**config.mk**
```make
export PLATFORM = ihp-sg13g2
export DESIGN_NAME = cic_compensator
export DESIGN_NICKNAME = d
export VERILOG_FILES = /design/src/rtl/cic_compensator.sv
export SDC_FILE = /design/constraint.sdc
export NUM_CORES = 2
export LEC_CHECK = 0
export ABC_AREA = 1
export CAP_MARGIN = 20
export CORE_AREA = 18 18 561 564
export CTS_CLUSTER_DIAMETER = 100
export CTS_CLUSTER_SIZE = 4
export DETAILED_ROUTE_END_ITERATION = 16
export DIE_AREA = 0 0 579 582
export DONT_BUFFER_PORTS = 1
export HOLD_SLACK_MARGIN = 0.1
export SYNTH_ARGS = -nofsm -noshare
export SYNTH_HDL_FRONTEND = slang
export SYNTH_SLANG_ARGS = --single-unit
```
**constraint.sdc**
```tcl
create_clock -name clk -period 13.55 [get_ports clk]
set_input_delay 1.355 -clock clk [delete_from_list [all_inputs] [get_ports clk]]
set_output_delay 1.355 -clock clk [all_outputs]
set_load 0.005 [all_outputs]
```
**src/rtl/cic_compensator.sv**
```systemverilog
// Sequential-MAC FIR compensating CIC droop: one tap per clock, AHB-programmable
// coefficients, rounded and saturated AXI-Stream output.
module cic_compensator #(
  parameter int unsigned DW    = 16,
  parameter int unsigned CW    = 16,
  parameter int unsigned TAPS  = 16,
  parameter int unsigned SHIFT = 15
) (
  input  logic          clk,
  input  logic          reset_n,
  input  logic          ce,
  input  logic [DW-1:0] tdata_s,
  input  logic          tvalid_s,
  output logic          tready_s,
  output logic [DW-1:0] tdata_m,
  output logic          tvalid_m,
  input  logic          tready_m,
  input  logic [31:0]   haddr_s,
  input  logic [2:0]    hburst_s,
  input  logic [2:0]    hsize_s,
  input  logic [1:0]    htrans_s,
  input  logic [31:0]   hwdata_s,
  input  logic          hwrite_s,
  output logic [31:0]   hrdata_s,
  output logic          hreadyout_s,
  output logic          hresp_s,
  input  logic          hsel_s
);
  localparam int unsigned IW = $clog2(TAPS);
  localparam int unsigned PW = DW + CW;
  localparam int unsigned AW = PW + IW;
  localparam logic signed [AW-1:0] RND  = AW'(64'd1 << (SHIFT - 1));
  localparam logic signed [AW-1:0] OMAX = AW'((64'd1 << (DW - 1)) - 64'd1);
  localparam logic signed [AW-1:0] OMIN = ~OMAX;

  typedef enum logic [1:0] {S_IDLE, S_MAC, S_OUT} state_t;
  state_t state, state_nxt;

  logic signed [DW-1:0] xline [TAPS];
  logic signed [CW-1:0] coef  [TAPS];
  logic signed [AW-1:0] acc, acc_sum;
  logic signed [PW-1:0] prod;
  logic signed [DW-1:0] x_cur;
  logic signed [CW-1:0] c_cur, rd_coef;
  logic [IW-1:0]        idx;
  logic [DW-1:0]        mac_out;
  logic                 ctrl_en, ctrl_byp, armed, in_hs;
  logic                 dp_wr, addr_ph, stall;
  logic [11:2]          dp_addr;
  logic [31:0]          rd_data;
  logic                 unused_ok;

  assign unused_ok = ^{haddr_s[31:12], haddr_s[1:0], hburst_s, hsize_s, htrans_s[0],
                       hwdata_s[31:CW]};

  function automatic logic coef_hit(input logic [11:2] wa);
    return (wa[11:8] == 4'h1) && ({2'b00, wa[7:2]} < 8'(TAPS));
  endfunction

  function automatic logic [DW-1:0] sat_round(input logic signed [AW-1:0] a);
    logic signed [AW-1:0] r;
    r = (a + RND) >>> SHIFT;
    if (r > OMAX) return DW'(OMAX);
    if (r < OMIN) return DW'(OMIN);
    return DW'(r);
  endfunction

  // armed keeps tready_s low until the first edge after reset release
  assign tready_s = ce && ctrl_en && armed && (state == S_IDLE);
  assign in_hs    = tvalid_s && tready_s;

  assign x_cur   = xline[idx];
  assign c_cur   = coef[idx];
  assign prod    = $signed({{CW{x_cur[DW-1]}}, x_cur}) * $signed({{DW{c_cur[CW-1]}}, c_cur});
  assign acc_sum = acc + {{IW{prod[PW-1]}}, prod};
  assign mac_out = sat_round(acc_sum);

  always_ff @(posedge clk or negedge reset_n) begin
    if (!reset_n) state <= S_IDLE;
    else          state <= state_nxt;
  end

  always_comb begin
    state_nxt = state;
    if (ce) begin
      case (state)
        S_IDLE:  if (in_hs) state_nxt = ctrl_byp ? S_OUT : S_MAC;
        S_MAC:   if (idx == IW'(TAPS - 1)) state_nxt = S_OUT;
        S_OUT:   if (tready_m) state_nxt = S_IDLE;
        default: state_nxt = S_IDLE;
      endcase
    end
  end

  // Datapath: delay line, accumulator and output register, all frozen by ce
  always_ff @(posedge clk or negedge reset_n) begin
    if (!reset_n) begin
      for (int k = 0; k < TAPS; k++) xline[k] <= '0;
      acc      <= '0;
      idx      <= '0;
      tdata_m  <= '0;
      tvalid_m <= 1'b0;
      armed    <= 1'b0;
    end else begin
      armed <= 1'b1;
      if (ce) begin
        case (state)
          S_IDLE: begin
            if (in_hs && ctrl_byp) begin
              tdata_m  <= tdata_s;
              tvalid_m <= 1'b1;
            end else if (in_hs) begin
              xline[0] <= tdata_s;
              for (int k = 1; k < TAPS; k++) xline[k] <= xline[k-1];
              acc <= '0;
              idx <= '0;
            end
          end
          S_MAC: begin
            acc <= acc_sum;
            idx <= idx + IW'(1);
            if (idx == IW'(TAPS - 1)) begin
              tdata_m  <= mac_out;
              tvalid_m <= 1'b1;
            end
          end
          S_OUT:   if (tready_m) tvalid_m <= 1'b0;
          default: ;
        endcase
      end
    end
  end

  // A COEF write must not disturb an in-flight MAC, so its data phase waits for IDLE
  assign addr_ph     = hsel_s && htrans_s[1] && hreadyout_s;
  assign stall       = dp_wr && coef_hit(dp_addr) && (state != S_IDLE);
  assign hreadyout_s = !stall;
  assign hresp_s     = 1'b0;
  assign rd_coef     = coef[haddr_s[IW+1:2]];

  always_comb begin
    rd_data = '0;
    if (haddr_s[11:2] == 10'h000)      rd_data = {30'b0, ctrl_byp, ctrl_en};
    else if (haddr_s[11:2] == 10'h001) rd_data = {30'b0, tvalid_m, state != S_IDLE};
    else if (coef_hit(haddr_s[11:2]))  rd_data = {{(32-CW){rd_coef[CW-1]}}, rd_coef};
  end

  always_ff @(posedge clk or negedge reset_n) begin
    if (!reset_n) begin
      for (int k = 1; k < TAPS; k++) coef[k] <= '0;
      coef[0]  <= {1'b0, {(CW-1){1'b1}}};
      ctrl_en  <= 1'b1;
      ctrl_byp <= 1'b0;
      dp_wr    <= 1'b0;
      dp_addr  <= '0;
      hrdata_s <= '0;
    end else if (!stall) begin
      if (dp_wr && dp_addr == 10'h000) begin
        ctrl_en  <= hwdata_s[0];
        ctrl_byp <= hwdata_s[1];
      end else if (dp_wr && coef_hit(dp_addr)) begin
        coef[dp_addr[IW+1:2]] <= hwdata_s[CW-1:0];
      end
      dp_wr    <= addr_ph && hwrite_s;
      dp_addr  <= haddr_s[11:2];
      hrdata_s <= (addr_ph && !hwrite_s) ? rd_data : '0;
    end
  end
endmodule

```
* After elaboration in Yosys (flattened, before gate mapping) *
Cells that the tools add are included.

word-level totals
  flip-flop bits (word level) = 617
  latch bits = 0
  RAM bits = 0
  memory bits (read-only) = 0
  bits of input ports = 95
  word-level logic and storage cells = 143
  memories kept = 0

cells by class
  add/sub/neg operators = 3
  $mul = 1
  div/mod/pow operators = 0
  magnitude comparators = 8
  eq/ne operators = 11
  shift operators = 0
  multiplexer cells = 41
  bitwise gates (word level) = 6
  reduce and logical (&&, ||, !) cells = 30

operators by type and width
  operator                                                                         number
  256-bit bitwise mux                                                              1
  16-bit 2-to-1 mux                                                                13
  16-bit binary-select mux with 4-bit select                                       3
  32-bit 2-to-1 mux                                                                4
  36-bit 2-to-1 mux                                                                2
  36-bit case mux with 2 select lines                                              1
  16-bit demux with 4-bit select                                                   1
  36-bit by 16-bit adder with 36-bit output (second input constant)                1
  36-bit adder                                                                     1
  16-bit by 16-bit multiplier with 32-bit output                                   1
  16-bit case mux with 2 select lines                                              1
  21-bit by 16-bit > comparator with 1-bit output (second input constant)          1
  21-bit by 16-bit less-than comparator with 1-bit output (second input constant)  1
  10-bit logical NOT                                                               2
  4-bit AND reduction                                                              4
  5-bit >= comparator (second input constant)                                      3
  1-bit logical AND                                                                15
  4-bit NOT with 5-bit output                                                      3
  6-bit by 5-bit less-than comparator with 1-bit output (second input constant)    2
  10-bit by 1-bit equality test with 1-bit output (second input constant)          1
  4-bit by 1-bit equality test with 1-bit output (second input constant)           2
  2-bit 2-to-1 mux                                                                 4
  4-bit 2-to-1 mux                                                                 2
  2-bit != test (second input constant)                                            4
  other kinds (18)                                                                 27

* Logic depth before layout (Yosys ltp) *
  word-level depth = 14
  depth in mapped cells = 80
  mapped depth without buffers = 73

* Least setup slack after synthesis *
No wires, ideal clock.

  kind = register to register
  from = register idx[0]
  to = register tdata_m[9]
  data arrival time = 5494 ps
  required time = 13434 ps
  setup slack = 7940 ps
  stages on the path, launching flop included = 64
  path buffers = 13
  period minus slack after synthesis = 5610 ps
  path through = dfrbpq_1 > buf_16 > nand2_2 > buf_8 > inv_16 > buf_16 > buf_16 > buf_16 > buf_16 > buf_16 > buf_16 > buf_8 > a21oi_1 > nand3_1 > nand2_1 > o21ai_1 > buf_2 > inv_1 > [... 28 more ...] > nand2_2 > xor2_1 > nor2b_2 > nand2_2 > nor2_2 > nand2_1 > nor2_2 > nor2b_2 > nand4_1 > nand2_2 > nand2_2 > nand2_2 > nand2_2 > buf_8 > buf_16 > nand2_2 > nand2_2 > nand2_2

on the way
  cells in the longest elaborated chain, start to end = 14
  elaborated cells on any way between the ends = 23

RTL lines
  what                                                           line    source
  from (decl)                                                    45      logic [IW-1:0] idx;
  from (signal assigned)                                         121     idx <= idx + IW'(1);
  4-bit NOT with 5-bit output (implied by the code)              72, 73
  16-bit binary-select mux with 4-bit select (on tied branches)  72, 73
  16-bit 2-to-1 mux (on tied branches) (2 in a row)              72, 73
  16-bit by 16-bit multiplier with 32-bit output                 74      assign prod = $signed({{CW{x_cur[DW-1]}}, x_cur}) * $signed({{DW{c_cur[CW-1]}}, c_cur});
  36-bit adder                                                   75      assign acc_sum = acc + {{IW{prod[PW-1]}}, prod};
  36-bit by 16-bit adder with 36-bit output                      62      r = (a + RND) >>> SHIFT;
  21-bit by 16-bit less-than comparator with 1-bit output        64      if (r < OMIN) return DW'(OMIN);
  1-bit 2-to-1 mux (2 in a row)                                  64
  16-bit 2-to-1 mux                                              65      return DW'(r);
  16-bit 2-to-1 mux                                              64
  16-bit 2-to-1 mux                                              122     if (idx == IW'(TAPS - 1)) begin
  16-bit case mux with 2 select lines                            107     case (state)
  to (signal assigned)                                           110     tdata_m <= tdata_s;
  to (signal assigned)                                           123     tdata_m <= mac_out;
  to (decl)                                                      15      output logic [DW-1:0] tdata_m,

Several ways; a longest one is shown, not always the timed one. The select of a mux whose other input is x is not followed.
A chain may end at the register's enable or synchronous reset.

* Final worst setup path *
  from = register idx[1]
  to = register tdata_m[11]

Same word-level chain as after synthesis.

==> results by group <==
Outcome
  – Outcome: finished, violations left
  – Violations in the final reports: max-fanout violations

Finish
  – Final core utilization: 0.297
  – Nets@finish: 6411
  – Share of cells above drive strength 1: 0.0727
  – Most used cells in the layout excluding fill and tap cells: 1183 x sg13g2_nand2_1, 677 x sg13g2_o21ai_1, 601 x sg13g2_dfrbpq_1
  – Most common cell after layout, fill and taps aside: sg13g2_nand2_1
  – Area overhead of the layout relative to synthesis: 7.02%
  – Diode count: 0
  – Post-layout instance count excluding filler cells: 6327

Timing
  – Max-fanout violation count: 1
  – Clock Skews: 22.1 ps
  – Share of the cycle needed by the critical path after routing: 0.655
  – Max-slew violation count: 0
  – Measured slew at the worst slew-check pin: 940 ps
  – Hold Worst Slack: 287 ps
  – Final Critical Period: 8880 ps
  – Worst rel slew slack: 0.625
  – Sum Neg Setup Slack: 0 ps
  – Final setup viols: 0
  – Max Fclk: 113 MHz
  – Number of hold violations in the final report: 0
  – Unrepaired setup endpoints after global routing: no

Placed design
  – Gp weighted congestion: 0.510
  – Final HPWL DP: 133000 um
  – Number of cells after detailed placement: 6113
  – Count of input and output buffers: 0

Logic synthesis
  – Number of standard cells after synthesis: 6118
  – Synthesized flop and latch total: 601
  – Proportion of synthesized chip area in sequential cells: 0.359
  – Cell area after synthesis: 82000 um2
  – Mean Syn Cell Area: 13.4 um2
  – Synthesized netlist net count: 6213
  – Leading register cell type out of synthesis: sg13g2_dfrbpq_1
  – Unique masters post-synth: 39
  – Count of yosys warnings during synthesis: 1

GRT
  – Global-route total usage across every layer: 0.0658
  – Initial antenna violation count: 1
  – Via count of the first global-routing pass: 39.5k
  – Pin count of the biggest net entering global routing: 602
  – Overflow left after global routing: 0
  – Global-route wire length before repair: 271000 um

Route
  – DRT antenna net count: 0
  – Total length of routed Metal3 wires: 80800 um
  – Sum of routed wire segments on Metal2: 87200 um
  – Total DRC errors in the routed layout: 0
  – Final routed wire length divided by cell count: 27.8 um
  – Number of vias per cell: 6.39
  – Routed length on Metal4: 8030 um
  – Total Wirelength: 176000 um
  – Number of design-rule violations left by the first detailed-router iteration: 2593
  – Vias after detailed routing: 40.5k
  – Drt first pass iters: 5

Worst setup path
  – Slowest stage cell, crit path: sg13g2_buf_1
  – Depth of the most critical reg-to-reg path: 65
  – Data arrival time of the critical path: 9150 ps
  – Type of the setup path with the least slack: reg2reg
  – CP max stage delay: 390 ps
  – Top fanout value on the critical path: 8
  – Crit end category: flop
  – Data required, critical path: 13830 ps
  – Element type at the critical path start: flop
  – CP dominant cell by count: sg13g2_nand2_2

Clocking
  – Count of hold buffers inserted by post-cts repair: 0
  – Cts repair resizes: 0
  – CTS Root Cell: sg13g2_buf_16
  – Clock-pin transition on the worst setup and hold timing paths: 20 ps
  – Post-CTS repair timing setup buffer count: 0
  – Clock Tree Buf Depth: 4
  – CTS tree: done
  – Number of buffers inserted during clock tree synthesis: 201
  – Clock latency reported for the late side of the worst-skew pair: 400 ps
  – Number of sinks handled by clock tree synthesis: 601
  – H-tree levels: 5

Floorplan
  – I/O Pins: 147
  – Well-Tap Cells: 0
  – Floorplan die area: 337000 um2
  – FP Rows: 144
  – Vert. Die Dim: 582 um
  – Initial core utilization: 0.278
  – Core area: 295000 um2
  – Die W: 579 um

Min path
  – Hold Path Stages: 2
  – Tightest Hold Check Type: reg2reg

Run
  – Count of max-cap constraint violations: 0
## flip-flops by register name (all words and copies together), names as in the netlist
register  cells
coef        256
xline       256
acc          36
hrdata_s     16
tdata_m      16
dp_addr      10
idx           4
state         2
armed         1
ctrl_byp      1
ctrl_en       1
dp_wr         1
tvalid_m      1
## kinds of logic (layout without fill, tap and decap cells)
group	Yosys count	after routing	synth area share
other	2	2	0.000177
DFF	601	601	0.359
buffers and inverters	928	1137	0.118
and+or+nand+nor	2725	2725	0.271
AOI/OAI and AO/OA	1310	1310	0.153
muxes	17	17	0.00376
xor gates and xnor gates	535	535	0.0947
## critical path: cells and delay by family, from the launching register on
kind | cells | cell delay (ps)
and+or+nand+nor | 39 | 3560
xor gates and xnor gates | 12 | 1890
buffers and inverters | 12 | 2720
DFF | 1 | 320
AOI/OAI and AO/OA | 2 | 250
## final cells by class
| type | count | area (um2) |
|---|---|---|
| Clock buffer | 209 | 9480 |
| Clock inverter | 5 | 30.8 |
| Fill cell | 19755 | 207000 |
| Inverter | 517 | 2980 |
| Multi-Input combinational cell | 4587 | 42900 |
| Sequential cell | 601 | 29400 |
| Tie cell | 2 | 14.5 |
| Timing Repair Buffer | 406 | 2950 |
## synthesized netlist by cell type, types with 10 or more instances
cell,n,area (um2)
sg13g2_nand2_2,162,1760
sg13g2_buf_4,24,348
sg13g2_nand2_1,1183,8590
sg13g2_buf_8,50,1180
sg13g2_nor2b_1,107,971
sg13g2_nand2b_1,204,1850
sg13g2_mux2_1,17,308
sg13g2_buf_16,70,3180
sg13g2_a221oi_1,51,740
sg13g2_inv_2,13,94.3
sg13g2_a21oi_1,460,4170
sg13g2_nor2_2,37,403
sg13g2_buf_1,238,1730
sg13g2_nand3_1,442,4010
sg13g2_xnor2_1,267,3880
sg13g2_or2_1,10,90.7
sg13g2_nand3b_1,15,191
sg13g2_inv_1,492,2680
sg13g2_a22oi_1,44,477
sg13g2_buf_2,28,254
sg13g2_nor3_1,15,136
sg13g2_xor2_1,268,3890
sg13g2_and2_1,72,653
sg13g2_dfrbpq_1,601,29400
sg13g2_a21o_1,68,864
sg13g2_o21ai_1,677,6140
sg13g2_nor2_1,453,3290
sg13g2_a21oi_2,10,145
## routing by layer
layer | share of wire | track usage
Metal5 | 0.0011 | 0
Metal4 | 0.046 | 0.00222
Metal3 | 0.46 | 0.110
Metal2 | 0.50 | 0.155
## path summary, 6_finish.rpt
check                           from  slack (ps)           to
max in group asynchronous    reset_n       11770    coef[189]
min in group asynchronous    reset_n        1110      ctrl_en
max reg2reg                   idx[1]        4670  tdata_m[11]
max                           idx[1]        4670  tdata_m[11]
min reg2reg                xline[17]         290    xline[17]
min                        xline[17]         290    xline[17]
## stage by stage
step           setup slack (ps)  cell area, um2
2_1_floorplan              7940           82000
3_3_place_gp               4820           78300
3_5_place_dp               4700           78300
4_1_cts                    4660           87800
5_1_grt                    3740           87800
6_report                   4670           87800
Power is left out: the tool's default activity adds up to more than one toggle a clock period on the data nets, which glitch-free logic cannot reach.
